==> src/rtl/paddle_encoder.sv <==
// -----------------------------------------------------------------------------
// paddle_encoder
//
// Turns the raw quadrature pins of one player's rotary encoder into a paddle
// row for the pong core. Each pin is synchronised (2 flops) and debounced
// (a change is accepted only after 2^DEBOUNCEWIDTH consecutive differing
// cycles). The filtered A/B pair is then decoded into quarter steps. Four
// quarter steps in one direction make a detent, which emits a one-cycle step
// pulse and moves the saturating paddle position.
//
// Ports:
//   clk32mhz  in   system clock
//   reset_n   in   synchronous reset, active low
//   enc_a     in   raw encoder channel A (asynchronous pad)
//   enc_b     in   raw encoder channel B (asynchronous pad)
//   center    in   load PADDLE_INIT; wins over steps and hold
//   hold      in   freeze position; decoding and pulses continue
//   position  out  paddle row, 0..PADDLE_MAX
//   step_up   out  one-cycle pulse per completed CW detent
//   step_down out  one-cycle pulse per completed CCW detent
//   err       out  one-cycle pulse when A and B are accepted together
// -----------------------------------------------------------------------------
module paddle_encoder #(
    parameter int DEBOUNCEWIDTH = 10,
    parameter int POSWIDTH      = 4,
    parameter int PADDLE_MAX    = 13,
    parameter int PADDLE_INIT   = 6
) (
    input  logic                clk32mhz,
    input  logic                reset_n,
    input  logic                enc_a,
    input  logic                enc_b,
    input  logic                center,
    input  logic                hold,
    output logic [POSWIDTH-1:0] position,
    output logic                step_up,
    output logic                step_down,
    output logic                err
);

    localparam logic [POSWIDTH-1:0] POS_MAX   = POSWIDTH'(PADDLE_MAX);
    localparam logic [POSWIDTH-1:0] POS_INIT  = POSWIDTH'(PADDLE_INIT);
    localparam logic [POSWIDTH-1:0] POS_ONE   = POSWIDTH'(1);
    localparam logic [1:0]          WARM_DONE = 2'd3;

    // Pin vectors: bit 1 = channel A, bit 0 = channel B.
    logic [1:0]               meta_q, sync_q;
    logic [1:0]               filt_q, filt_d;
    logic [1:0]               filt_prev_q, filt_prev_d;
    logic [DEBOUNCEWIDTH-1:0] cnt_q [2];
    logic [DEBOUNCEWIDTH-1:0] cnt_d [2];
    logic [1:0]               warm_q, warm_d;
    logic                     warm_active;
    logic signed [2:0]        quarter_q, quarter_d;
    logic [1:0]               delta;
    logic                     step_up_q, step_up_d;
    logic                     step_down_q, step_down_d;
    logic                     err_q, err_d;
    logic [POSWIDTH-1:0]      position_q, position_d;

    // Position of a code along the CW cycle 00->01->11->10 (a Gray-to-binary
    // conversion), so one CW quarter step is always +1 modulo 4.
    function automatic logic [1:0] cw_phase(input logic [1:0] code);
        return {code[1], code[1] ^ code[0]};
    endfunction

    // Warm-up and debounce. During the first three edges after reset the
    // filter simply follows the synchroniser, so the idle level of the pins
    // (usually 11) is adopted silently instead of being decoded as motion.
    always_comb begin
        // NOTE: every signal driven here gets a default first, so no path
        // leaves it unassigned and no latch is inferred.
        warm_active = (warm_q != WARM_DONE);
        warm_d      = warm_active ? warm_q + 2'd1 : warm_q;
        filt_d      = filt_q;
        filt_prev_d = filt_q;
        cnt_d       = cnt_q;
        if (warm_active) begin
            filt_d      = sync_q;
            filt_prev_d = sync_q;
            cnt_d[0]    = '0;
            cnt_d[1]    = '0;
        end else begin
            for (int i = 0; i < 2; i++) begin
                if (sync_q[i] != filt_q[i]) begin
                    if (cnt_q[i] == '1) begin
                        filt_d[i] = sync_q[i];
                        cnt_d[i]  = '0;
                    end else begin
                        cnt_d[i] = cnt_q[i] + DEBOUNCEWIDTH'(1);
                    end
                end else begin
                    // One cycle of agreement throws away a partial count.
                    cnt_d[i] = '0;
                end
            end
        end
    end

    // Quadrature decode of the filtered pair against its previous value.
    // delta = 1 is a CW quarter, 3 a CCW quarter, 2 means both pins moved.
    always_comb begin
        delta       = cw_phase(filt_q) - cw_phase(filt_prev_q);
        quarter_d   = quarter_q;
        step_up_d   = 1'b0;
        step_down_d = 1'b0;
        err_d       = 1'b0;
        if (!warm_active) begin
            unique case (delta)
                2'd1: begin
                    if (quarter_q == 3'sd3) begin
                        quarter_d = 3'sd0;
                        step_up_d = 1'b1;
                    end else begin
                        quarter_d = quarter_q + 3'sd1;
                    end
                end
                2'd3: begin
                    if (quarter_q == -3'sd3) begin
                        quarter_d   = 3'sd0;
                        step_down_d = 1'b1;
                    end else begin
                        quarter_d = quarter_q - 3'sd1;
                    end
                end
                2'd2: begin
                    quarter_d = 3'sd0;
                    err_d     = 1'b1;
                end
                default: ;
            endcase
        end
    end

    // Paddle position moves on the same edge the step pulse is registered.
    always_comb begin
        position_d = position_q;
        if (center) begin
            position_d = POS_INIT;
        end else if (!hold) begin
            if (step_up_d && (position_q < POS_MAX)) begin
                position_d = position_q + POS_ONE;
            end else if (step_down_d && (position_q != '0)) begin
                position_d = position_q - POS_ONE;
            end
        end
    end

    always_ff @(posedge clk32mhz) begin
        if (!reset_n) begin
            meta_q      <= '0;
            sync_q      <= '0;
            filt_q      <= '0;
            filt_prev_q <= '0;
            // NOTE: cnt_q is only two flop registers, not a RAM, so it is
            // reset like any other state.
            cnt_q[0]    <= '0;
            cnt_q[1]    <= '0;
            warm_q      <= '0;
            quarter_q   <= 3'sd0;
            step_up_q   <= 1'b0;
            step_down_q <= 1'b0;
            err_q       <= 1'b0;
            position_q  <= POS_INIT;
        end else begin
            // NOTE: non-blocking assignments make every flop sample the
            // pre-edge value, which is what the synchroniser chain relies on.
            meta_q      <= {enc_a, enc_b};
            sync_q      <= meta_q;
            filt_q      <= filt_d;
            filt_prev_q <= filt_prev_d;
            cnt_q       <= cnt_d;
            warm_q      <= warm_d;
            quarter_q   <= quarter_d;
            step_up_q   <= step_up_d;
            step_down_q <= step_down_d;
            err_q       <= err_d;
            position_q  <= position_d;
        end
    end

    assign position  = position_q;
    assign step_up   = step_up_q;
    assign step_down = step_down_q;
    assign err       = err_q;

endmodule

==> config.mk <==
export PLATFORM = asap7
export DESIGN_NAME = paddle_encoder
export DESIGN_NICKNAME = d
export VERILOG_FILES = /design/src/rtl/paddle_encoder.sv
export SDC_FILE = /design/constraint.sdc
export NUM_CORES = 1
export LEC_CHECK = 0
export BUFFER_PORTS_ARGS = -buffer_cell BUFx2_ASAP7_75t_R
export CAP_MARGIN = 25
export CORE_MARGIN = 1.2
export CORE_UTILIZATION = 46
export CORNER = WC
export CTS_BUF_LIST = BUFx16f_ASAP7_75t_R
export CTS_CLUSTER_DIAMETER = 10
export DETAILED_ROUTE_END_ITERATION = 6
export PLACE_DENSITY = 0.65
export SLEW_MARGIN = 20
export SYNTH_ARGS = -nofsm -noshare
export SYNTH_HDL_FRONTEND = slang
export SYNTH_SLANG_ARGS = --single-unit
==> constraint.sdc <==
# times in ps, capacitances in fF
create_clock -name clk32mhz -period 510 [get_ports clk32mhz]
set_input_delay 25.5 -clock clk32mhz [delete_from_list [all_inputs] [get_ports clk32mhz]]
set_output_delay 25.5 -clock clk32mhz [all_outputs]
set_load 0.5 [all_outputs]
# Word-level counts from Yosys, hierarchy flattened
# Index checks and enable logic that the tools add are counted.
# word_totals
ramBits,0
n_memories,0
latch_bits,0
inputBits,6
mem_bits_ro,0
word_cells,74
register_bits,40
# op_classes
n_lt_le_gt_ge,1
reduce_logical,17
n_mux,18
n_addsub,8
shifts,0
n_bitwise,7
n_eq_ne,10
n_mul,0
div_mod_pow,0
# op_table
cell,count
$add A10 B1 Y10 const B,2
$eq A10 B10 Y1 const B,2
$mux W1,11
$reduce_bool A2 Y1,5
$pmux W3 S3,1
$mux W4,2
$reduce_and A2 Y1,4
$reduce_or A4 Y1,2
$eq A3 B3 Y1 const B,2
$mux W3,2
$not A1 Y1,5
$add A4 B1 Y4 const B,1
$eq A2 B2 Y1 const B,2
$lt A4 B4 Y1 const B,1
$mux W2,2
$reduce_bool A4 Y1,1
$reduce_or A2 Y1,2
$sub A4 B1 Y4 const B,1
$add A3 B2 Y3 const B,1
$reduce_bool A3 Y1,1
$sub A3 B2 Y3 const B,1
$add A2 B1 Y2 const B,1
$eq A2 B1 Y1 const B,1
$logic_and A1 B1 Y1,2
4 further kinds,6

# Logic depth before layout (Yosys ltp)
# Gate-level depths: netlist (run 1).
# depth
depth_word,8
mapped_depth,9
ltp_nobuf,6

# Least setup slack after synthesis (run 1)
# OpenSTA, ideal clock, no wires.
# synth_path
kind,register -> register
start,register quarter_q[0]
end,"register position_q[2], in the netlist position[2]"
synth_period_minus_slack_ps,485.7
stages_incl_launch_ff,9
t_arrival_ps,456.0
path_slack_ps,24.3
path_buffers,2
path_cell_list,DFFHQNx1 > OR4x1 > OR4x1 > BUFx6f > AO21x1 > AO221x1 > BUFx6f > AO221x1 > NAND2x2
# synth_via
elab_chain_cells,7
# synth_lines
item,line_no,text
from (decl),54,"logic signed [2:0] quarter_q, quarter_d;"
from (signal assigned),174,quarter_q <= quarter_d;
"$eq A3 B3 Y1, on equally long branches","111, 119",
"$mux W1, on equally long branches","111, 119",
$mux W1,109,unique case (delta)
$mux W1,108,if (!warm_active) begin
"$logic_and A1 B1 Y1, on equally long branches","141, 143",
$reduce_bool A2 Y1 (no line),--,
$reduce_and A2 Y1 (no line),--,
to (signal assigned),178,position_q <= position_d;
to (decl),59,"logic [POSWIDTH-1:0] position_q, position_d;"
# Several ways; a longest one is shown, not always the timed one.
# A chain may end at the register's enable or synchronous reset.

# Worst setup path in the final report (run 1)
# layout_path
start,register filt_prev_q[1]
end,"register position_q[2], in the netlist position[2]"
# layout_via
elab_chain_cells,8
# layout_lines
item,line_no,text
from (decl),49,"logic [1:0] filt_prev_q, filt_prev_d;"
from (signal assigned),171,filt_prev_q <= filt_prev_d;
$xor A1 B1 Y1,64,"return {code[1], code[1] ^ code[0]};"
$sub A2 B2 Y2 *,103,delta = cw_phase(filt_q) - cw_phase(filt_prev_q);
$eq A2 B1 Y1 or $eq A2 B2 Y1 (tied branches),109,
$mux W1,109,
$mux W1,108,
"$logic_and A1 B1 Y1, on equally long branches","141, 143",
$reduce_bool A2 Y1 (no line),--,
$reduce_and A2 Y1 (no line),--,
# Every way passes the cells marked *; elsewhere a longest branch is shown, timed or not.

==> impl_metrics.py, run 1 <==
metrics = {
    "run_status": {
        "status": "finished, final reports clean",
    },
    "layout": {
        "multi_input_area_sq_um": 14.3,
        "final_util_pct": 55.3,
        "area_growth_pct": 16.2,
        "fillers": 296,
        "seqCellArea_sq_um": 11.7,
        "antenna-diode-count": 0,
        "drive_gt1_share_pct": 36.3,
        "nets": 228,
    },
    "floorplanning": {
        "dieArea_sq_um": 103,
        "die_y_um": 10.1,
        "die_w_um": 10.1,
        "start_util_pct": 47.5,
        "core.rowCount": 28,
        "pin_count": 13,
        "coreArea_sq_um": 58.0,
    },
    "route": {
        "drtAntennaViolNets": 0,
        "drt_pass1_iterations": 3,
        "wl_m3_um": 202,
        "drc": 0,
        "vias": 1707,
        "dr_wl_m4_um": 21,
        "viasPerCell": 6.12,
        "finalWirelength_um": 405,
        "wl_per_cell_um": 1.45,
        "drt_iter0_markers": 19,
        "drt-m2-wl_um": 169,
    },
    "setup_path": {
        "critPathLaunchType": "flip-flop",
        "cp_data_required_time_ps": 545,
        "max_stage_delay_ps": 99,
        "cpMostUsedCell": "AO221x1",
        "criticalPathCategory": "flip-flop to flip-flop",
        "worstPathCellList": "XNOR2x2, OR4x1, BUFx2, AO221x1, AO221x1, NAND2x2",
        "crit_path_end_kind": "flip-flop",
        "cp_slowest_cell": "DFFHQNx1",
        "cp.arrival_ps": 502,
        "path_max_fanout": 8,
        "path_delay_family": "compound AO/OA/AOI/OAI gates",
        "path_buf_inv": 1,
    },
    "hold_path": {
        "hp-class": "input port to flip-flop",
    },
    "placed_design": {
        "gp_congestion": 0.615,
        "io_buffers": 12,
        "pre_cts_slack_ps": 38.2,
        "dp_hpwl_um": 311,
    },
    "power": {
        "peakVddDrop_v": 0.00205,
        "power_leakage_nw": 422,
        "power_density_nw_per_um2": 5750,
        "power.total_uw": 184,
    },
    "clock_tree": {
        "cts_buffers": 5,
        "cts_sinks": 40,
        "clkSlewWorstSetupHoldPaths_ps": 16,
        "clkLatencyLatePin_ps": 56,
        "clock-root-buffer": "BUFx16f",
        "h-tree-depth": 2,
        "cts_tree": "built",
        "post_cts_resized": 0,
        "cts_buffer_depth": 2,
    },
    "synthesis": {
        "synth_area_leader_cell": "DFFHQNx1",
        "synth_warnings": 1,
        "ys_ff_latch": 40,
        "yosysSeqAreaShare_pct": 42.3,
        "netlist.area_leader.share_pct": 42.3,
        "ys_types": 29,
        "synth_area_sq_um": 27.6,
        "synth_cells": 202,
        "yosys-top-cells-area": "DFFHQNx1, AND3x1, XOR2x2",
        "syn-num-nets": 208,
        "syn_area_per_cell_sq_um": 0.136,
    },
    "global_route": {
        "grt_pass1_vias": 1692,
        "overflow": 0,
        "grt_pass1_wl_um": 692,
        "grt_max_degree": 16,
        "grt_usage_pct": 5.25,
    },
    "timing": {
        "report.final.slew_viol_count": 0,
        "grt_setup_unrepaired": "no",
        "setup_viol_count_final": 0,
        "relSlewSlack_pct": 71.9,
        "worstMarginPinSlew_ps": 90.1,
        "setup_ws_ps": 42.5,
        "fin_worst_skew_ps": 3.30,
        "fmax_mhz": 2140,
        "finalHoldViolCount": 0,
        "period_share_pct": 91.7,
        "timing.hold.ws_ps": 1.27,
        "period_needed_ps": 467,
        "finalSetupTns_ps": 0,
    },
    "run": {
        "cap_violations": 0,
    },
}
cell usage after synthesis:
cell type / n
AND4x1: 3
OR2x2: 7
OR5x1: 2
NAND2x2: 1
XOR2x1: 1
BUFx2: 6
AO21x1: 2
OR4x1: 3
AO22x1: 1
OR3x1: 8
NOR3x1: 1
INVx1: 17
XOR2x2: 9
BUFx6f: 3
AO32x1: 1
AOI21x1: 4
XNOR2x2: 3
OA21x2: 13
OA211x2: 5
AO221x1: 3
NAND2x1: 13
NAND3x1: 1
DFFHQNx1: 40
AND2x2: 12
NOR2x1: 10
OAI21x1: 9
XNOR2x1: 1
AO21x2: 1
AND3x1: 22
kinds of logic after synthesis:
logic type / synth area share (%)
xor+xnor: 8.25
flops: 42.3
simple gates: 27.6
compound gates: 15.9
buf+inv: 5.87
per-stage QoR:
| step | cell area (sq um) | instances |
|---|---|---|
| final | 32.0 | 279 |
| after global routing | 32.0 | 279 |
| after CTS | 32.0 | 279 |
| after detailed placement | 29.8 | 270 |
| after global placement | 29.8 | 270 |
| after floorplan | 27.6 | 202 |
final timing paths:
check / startpoint / to / slack, ps / cells after the start
worst max-delay path: filt_prev_q[1] / position[2] / 43 / 6
worst min-delay path: enc_a / meta_q[1] / 1 / 2
worst max register to register: filt_prev_q[1] / position[2] / 43 / 6
worst min register to register: meta_q[0] / sync_q[0] / 73 / 1
power breakdown:
group / switching [mW] / total [mW] / internal, mW
Combinational: 0.00511 / 0.0113 / 0.00587
Clock: 0.0312 / 0.0964 / 0.0651
Sequential: 0.00106 / 0.0765 / 0.0754
cell type report:
cell class	count	area share, %
clock buffer	6	6.01
clock inverter	2	0.592
inverter	17	2.32
multi-input combinational	136	44.6
sequential	40	36.4
tap	56	5.10
timing repair buffer	22	5.01
worst reg2reg max path, stage delays in order, from the launching register on:
cell and delay, ps:
DFFHQNx1 99, XNOR2x2 68, OR4x1 64, BUFx2 51, AO221x1 80, AO221x1 66
NAND2x2 21
state kept, by name, summed over array words and instances (netlist names):
name         cells
cnt_q           20
position         4
quarter_q        3
filt_prev_q      2
filt_q           2
meta_q           2
sync_q           2
warm_q           2
err              1
step_down        1
step_up          1
cells in the final DEF, fill, tap and decap left out, drive strengths merged:
master	count
AOI21	4
NOR2	10
AND3	22
OR2	7
BUF	28
XOR2	10
OA21	13
AO22	1
OA211	5
NOR3	1
NAND3	1
DFFHQN	40
OR5	2
NAND2	14
AO32	1
OR4	3
AND4	3
OR3	8
INV	19
AND2	12
OAI21	9
AO221	3
AO21	3
XNOR2	4
layer usage:
metal	share of wire [%]	GRT usage, %	up-vias
M7	0	0	-
M6	0	0	0
M5	3.0	1.72	0
M1	-	-	720
M4	5.2	1.90	12
M3	50	11.1	55
M2	42	10.7	920
what timing repair did:
item,4_1_cts,5_1_grt
setup endpoints to repair,0,0
hold buffers,1,0
setup buffers,0,0
endpoints found under the hold margin,1,0
No activity file was read; power rests on OpenSTA's default activity.
==> run 2, diff against run 1 <==
- CORE_ASPECT_RATIO: default -> 1.75
- SKIP_CTS_REPAIR_TIMING: default -> 1
==> run 2 against run 1 <==
Net effect:
- worst setup slack improved by 3.1 ps
- routed wire length up 3.7%
- sequential power about the same
- utilization increased by 0.84 points
- register-to-register slack improved by 3 ps
- cell count rose by 7.2%
- sequential cell count unchanged
- clock power shrank 13%
- via count is 0.41% lower
- critical path depth unchanged
- worst hold slack improved by 23 ps
- total power decreased by 6.7%
- largest power group unchanged
==> impl_metrics.py, run 2 (synthesized netlist as in run 1, its figures left out) <==
metrics = {
    "power": {
        "power.total_uw": 172,
        "sequentialPowerShare_pct": 44.5,
        "netSwitchingFraction_pct": 20.8,
        "peakVddDrop_v": 0.00420,
        "power_leakage_nw": 416,
        "netSwitchingPower_uw": 35.7,
        "p_clk_share_pct": 48.7,
        "power_density_nw_per_um2": 5300,
        "p_int_uw": 136,
        "combPwrFrac_pct": 6.8,
    },
    "route": {
        "vias": 1700,
        "drt_pass1_iterations": 2,
        "drt_iter0_markers": 24,
        "drtAntennaViolNets": 0,
        "finalWirelength_um": 420,
        "drc": 0,
        "viasPerCell": 5.69,
        "wl_per_cell_um": 1.40,
        "dr_wl_m4_um": 19,
        "drt-m2-wl_um": 140,
        "wl_m3_um": 250,
    },
    "global_route": {
        "grt_pass1_vias": 1723,
        "grt_max_degree": 16,
        "grt_pass1_wl_um": 719,
        "overflow": 0,
        "grt_usage_pct": 5.33,
    },
    "floorplanning": {
        "die_w_um": 8.25,
        "start_util_pct": 47.7,
        "coreArea_sq_um": 57.7,
        "dieArea_sq_um": 104,
        "die_y_um": 12.6,
        "pin_count": 13,
        "core.rowCount": 37,
    },
    "timing": {
        "relSlewSlack_pct": 72.4,
        "worstMarginPinSlew_ps": 88.3,
        "report.final.slew_viol_count": 0,
        "setup_ws_ps": 45.6,
        "timing.hold.ws_ps": 23.8,
        "finalHoldViolCount": 0,
        "grt_setup_unrepaired": "no",
        "fin_worst_skew_ps": 2.78,
        "finalSetupTns_ps": 0,
        "period_needed_ps": 464,
        "setup_viol_count_final": 0,
        "period_share_pct": 91.1,
        "fmax_mhz": 2150,
    },
    "clock_tree": {
        "cts_buffer_depth": 2,
        "cts_tree": "built",
        "cts_buffers": 5,
        "cts_sinks": 40,
        "h-tree-depth": 2,
        "clkLatencyLatePin_ps": 55,
        "clock-root-buffer": "BUFx16f",
        "clkSlewWorstSetupHoldPaths_ps": 15,
    },
    "layout": {
        "stdcell_count": 299,
        "drive_gt1_share_pct": 36.9,
        "nets": 230,
        "mostFrequentLayoutCell": "DFFHQNx1",
        "largest_reg_flops": 20,
        "top_register": "cnt_q",
        "fillers": 306,
        "layout_common_cells": "DFFHQNx1, BUFx2, AND3x1",
        "design_area_sq_um": 32.4,
        "area_growth_pct": 17.5,
        "antenna-diode-count": 0,
        "final_util_pct": 56.1,
    },
    "setup_path": {
        "max_stage_delay_ps": 106,
        "crit_path_end_kind": "flip-flop",
        "cpMostUsedCell": "AO221x1",
        "cp_slowest_cell": "DFFHQNx1",
        "cp.arrival_ps": 499,
        "regToRegSetupSlack_ps": 46,
        "startpoint": "filt_prev_q[0]",
        "worstPathCellList": "XOR2x1, OR4x1, BUFx2, AO221x1, AO221x1, NAND2x2",
        "reg2reg_depth": 6,
        "criticalPathCategory": "flip-flop to flip-flop",
        "cp_data_required_time_ps": 544,
        "path_buf_inv": 1,
        "critPathLaunchType": "flip-flop",
        "r2r_start": "filt_prev_q[0]",
        "path_delay_family": "compound AO/OA/AOI/OAI gates",
        "path_max_fanout": 8,
        "timing.rr.end": "position[2]",
    },
    "hold_path": {
        "min_from": "center",
        "hold_depth": 3,
        "whs_endpoint": "position[0]",
        "hp-class": "input port to flip-flop",
    },
    "run": {
        "cap_violations": 0,
    },
    "placed_design": {
        "gp_congestion": 0.470,
        "pre_cts_slack_ps": 41.9,
        "placedCellCount": 289,
        "io_buffers": 12,
        "dpl_cell_area_sq_um": 30.4,
        "dp_hpwl_um": 328,
    },
    "run_status": {
        "status": "finished, final reports clean",
    },
}
-- run 2: changes by cell type in the layout (fill, tap and decap cells not counted), sizes merged --
| cell | before | now |
|---|---|---|
| BUF | 28 | 29 |
| INV | 19 | 20 |
-- run 2: worst max-delay path by stage --
| stage | cells after the start | slack (ps) | endpoint |
|---|---|---|---|
| 2_1_floorplan | 8 | 24 | position[2] |
| 3_3_place_gp | 6 | 49 | position[2] |
| 3_5_place_dp | 6 | 42 | position[2] |
| 4_1_cts | 6 | 47 | position[2] |
| 5_1_grt | 6 | 34 | position[2] |
| 6_report | 6 | 46 | position[2] |
-- run 2: per-layer routing --
layer | up-vias | global-route usage (%) | share of wire, %
M3 | 41 | 12.6 | 60
M6 | 0 | 0 | 0
M5 | 0 | 1.81 | 2.4
M7 | - | 0 | 0
M2 | 924 | 8.99 | 33
M4 | 11 | 2.07 | 4.5
M1 | 724 | - | -
-- run 2: worst min-delay path, stage by stage --
cell	delay [ps]
BUFx2	19
OR2x2	33
NOR2x1	19
-- run 2: final cells by class --
type | count | area, sq um | area share (%)
Clock buffer | 5 | 1.60 | 4.95
Multi-Input combinational cell | 136 | 14.3 | 44.1
Sequential cell | 40 | 11.7 | 36.0
Inverter | 17 | 0.744 | 2.30
Tap cell | 74 | 2.16 | 6.66
Timing Repair Buffer | 24 | 1.75 | 5.40
Clock inverter | 3 | 0.190 | 0.585
-- run 2: power groups by stage --
stage / Combinational [mW] / Clock (mW) / Sequential (mW)
floorplan: 0.00899 / 0 / 0.0788
global placement: 0.0111 / 0 / 0.0783
detailed placement: 0.0114 / 0 / 0.0783
CTS: 0.0114 / 0.0843 / 0.0765
global route: 0.0121 / 0.0877 / 0.0764
finish: 0.0116 / 0.0837 / 0.0765
==> run 3, diff against run 2 <==
- ABC_AREA: default -> 1
- PLACE_DENSITY: 0.65 -> default
==> run 3 against run 2 <==
Net effect:
- non-clock buffer count fell by 2
- sequential cell count unchanged
- worst setup slack worse by 15 ps
- worst hold slack got worse by 1.2 ps
==> impl_metrics.py, run 3 <==
metrics = {
    "global_route": {
        "grt_pass1_vias": 1816,
        "overflow": 0,
        "grt_usage_pct": 5.04,
        "grt_max_degree": 13,
        "grt_pass1_wl_um": 751,
    },
    "setup_path": {
        "cp.arrival_ps": 513,
        "crit_path_end_kind": "flip-flop",
        "path_max_fanout": 7,
        "regToRegSetupSlack_ps": 31,
        "worstPathCellList": "XNOR2x1, INVx4, OAI21x1, NAND2x2, NOR2x2, NAND2x2, INVx2, OAI21x1, AOI21x1, AOI21x1",
        "startpoint": "filt_q[1]",
        "r2r_start": "filt_q[1]",
        "max_stage_delay_ps": 110,
        "cp_data_required_time_ps": 544,
        "critPathLaunchType": "flip-flop",
        "cp_slowest_cell": "DFFHQNx1",
        "criticalPathCategory": "flip-flop to flip-flop",
    },
    "synthesis": {
        "synth_comb_area_leader": "simple AND/OR/NAND/NOR gates",
        "syn-num-nets": 245,
        "synth-compound-area-share_pct": 14.9,
        "ys_ff_latch": 40,
        "synth_flop_cell": "DFFHQNx1",
        "synth_cells": 239,
        "async_reset_ff_share_pct": 0,
        "syn_area_per_cell_sq_um": 0.132,
        "synthSimpleGateAreaFrac_pct": 33.7,
        "synth_warnings": 1,
        "netlist.area_leader.share_pct": 37.1,
        "synth_common_cells": "DFFHQNx1, INVx1, NOR2x1",
        "yosys-top-cells-area": "DFFHQNx1, NOR2x1, NOR3x1",
        "synth_xor_area_share_pct": 6.25,
        "yosys.area_share.adder_pct": 0.417,
        "yosysSeqAreaShare_pct": 37.1,
        "synth_most_common_cell": "DFFHQNx1",
        "synth_area_leader_cell": "DFFHQNx1",
        "synth_area_sq_um": 31.5,
        "ys_types": 34,
    },
    "route": {
        "drc": 0,
        "dr_wl_m4_um": 15,
        "drt_pass1_iterations": 2,
        "drt-m2-wl_um": 155,
        "drt_iter0_markers": 20,
        "vias": 1779,
        "wl_m3_um": 240,
        "finalWirelength_um": 427,
        "drtAntennaViolNets": 0,
        "wl_per_cell_um": 1.25,
        "viasPerCell": 5.20,
    },
    "clock_tree": {
        "cts_buffer_depth": 2,
        "clkLatencyLatePin_ps": 56,
        "cts_sinks": 40,
        "h-tree-depth": 2,
        "clkSlewWorstSetupHoldPaths_ps": 15,
        "clock-root-buffer": "BUFx16f",
        "cts_tree": "built",
        "cts_buffers": 5,
    },
    "floorplanning": {
        "coreArea_sq_um": 65.4,
        "dieArea_sq_um": 115,
        "die_y_um": 13.3,
        "die_w_um": 8.65,
        "core.rowCount": 39,
        "pin_count": 13,
        "start_util_pct": 48.1,
    },
    "hold_path": {
        "min_from": "reset_n",
        "hp-class": "input port to flip-flop",
    },
    "timing": {
        "fin_worst_skew_ps": 3.55,
        "grt_setup_unrepaired": "no",
        "relSlewSlack_pct": 54.6,
        "report.final.slew_viol_count": 0,
        "period_needed_ps": 479,
        "setup_ws_ps": 31.0,
        "period_share_pct": 93.9,
        "fmax_mhz": 2090,
        "finalHoldViolCount": 0,
        "finalSetupTns_ps": 0,
        "worstMarginPinSlew_ps": 145,
        "setup_viol_count_final": 0,
    },
    "placed_design": {
        "gp_congestion": 0.505,
        "dpl_cell_area_sq_um": 34.8,
        "pre_cts_slack_ps": 28.0,
        "dp_hpwl_um": 349,
        "placedCellCount": 332,
        "io_buffers": 12,
    },
    "run_status": {
        "status": "finished, final reports clean",
    },
    "run": {
        "cap_violations": 0,
    },
    "layout": {
        "layout_common_cells": "DFFHQNx1, INVx1, NOR2x1",
        "design_area_sq_um": 36.7,
        "final_util_pct": 56.1,
        "mostFrequentLayoutCell": "DFFHQNx1",
        "drive_gt1_share_pct": 31.8,
        "stdcell_count": 342,
        "top_register": "cnt_q",
        "antenna-diode-count": 0,
        "fillers": 367,
        "area_growth_pct": 16.6,
        "nets": 269,
        "largest_reg_flops": 20,
    },
    "power": {
        "power_leakage_nw": 451,
        "power_density_nw_per_um2": 4740,
        "peakVddDrop_v": 0.00167,
    },
}
==> run 3: changes by cell type after synthesis, sizes merged, moves of 4 or more <==
cell	delta
NAND2	+4
OA21	-8
AND2	+4
AOI21	+11
BUF	-4
NOR3	+11
OR2	-6
AO21	+6
AND3	-13
OR3	-4
NOR2	+20
INV	+25
==> run 3: area by class of cell <==
cell class / instances / area, sq um / area share, %
inverter: 42 / 1.97 / 5.36
multi-input combinational: 152 / 17.4 / 47.4
tap: 78 / 2.27 / 6.20
clock buffer: 5 / 1.60 / 4.37
sequential: 40 / 11.7 / 31.8
clock inverter: 3 / 0.190 / 0.516
timing repair buffer: 22 / 1.60 / 4.37
==> run 3: logic make-up (layout without fill, tap and decap cells) <==
| logic type | count (synthesis) | in the layout |
|---|---|---|
| flip-flops | 40 | 40 |
| XOR/XNOR | 12 | 12 |
| buffers and inverters | 47 | 72 |
| adder cells (fa/ha/maj) | 1 | 1 |
| AND/OR/NAND/NOR | 96 | 96 |
| AO/OA/AOI/OAI | 43 | 43 |
==> run 3: layer usage <==
layer  vias up  share of wire, %  global-route usage [%]
M5           0               3.3                    2.27
M1         794                 -                       -
M4           9               3.5                    1.86
M2         947                36                    8.50
M6           0                 0                       0
M3          29                56                    11.7
M7           -                 0                       0
==> run 3: worst paths after layout <==
kind              cells after the start     endpoint
setup / recovery                     10  position[3]
hold / removal                        2    warm_q[0]
setup reg to reg                     10  position[3]
hold reg to reg                       1    sync_q[0]
==> run 3: critical path: cells and delay by family (launching register included) <==
| kind | cells | cell delay [ps] |
|---|---|---|
| AO/OA/AOI/OAI | 4 | 141 |
| flip-flops | 1 | 110 |
| buffers and inverters | 2 | 43 |
| XOR/XNOR | 1 | 61 |
| AND/OR/NAND/NOR | 3 | 99 |
==> run 3: power by group <==
part,internal [mW],switching (mW),total [mW]
combinational,0.00595,0.00753,0.0138
clock,0.0542,0.0292,0.0834
sequential,0.0752,0.00143,0.0768
total,0.135,0.0381,0.174
==> run 3: stage by stage <==
stage,power [mW],hold WS [ps]
finish,0.174,22.6
detailed placement,0.0923,61.3
CTS,0.176,-0.793
global route,0.179,23.8
floorplan,0.0904,35.1
global placement,0.0923,61.1
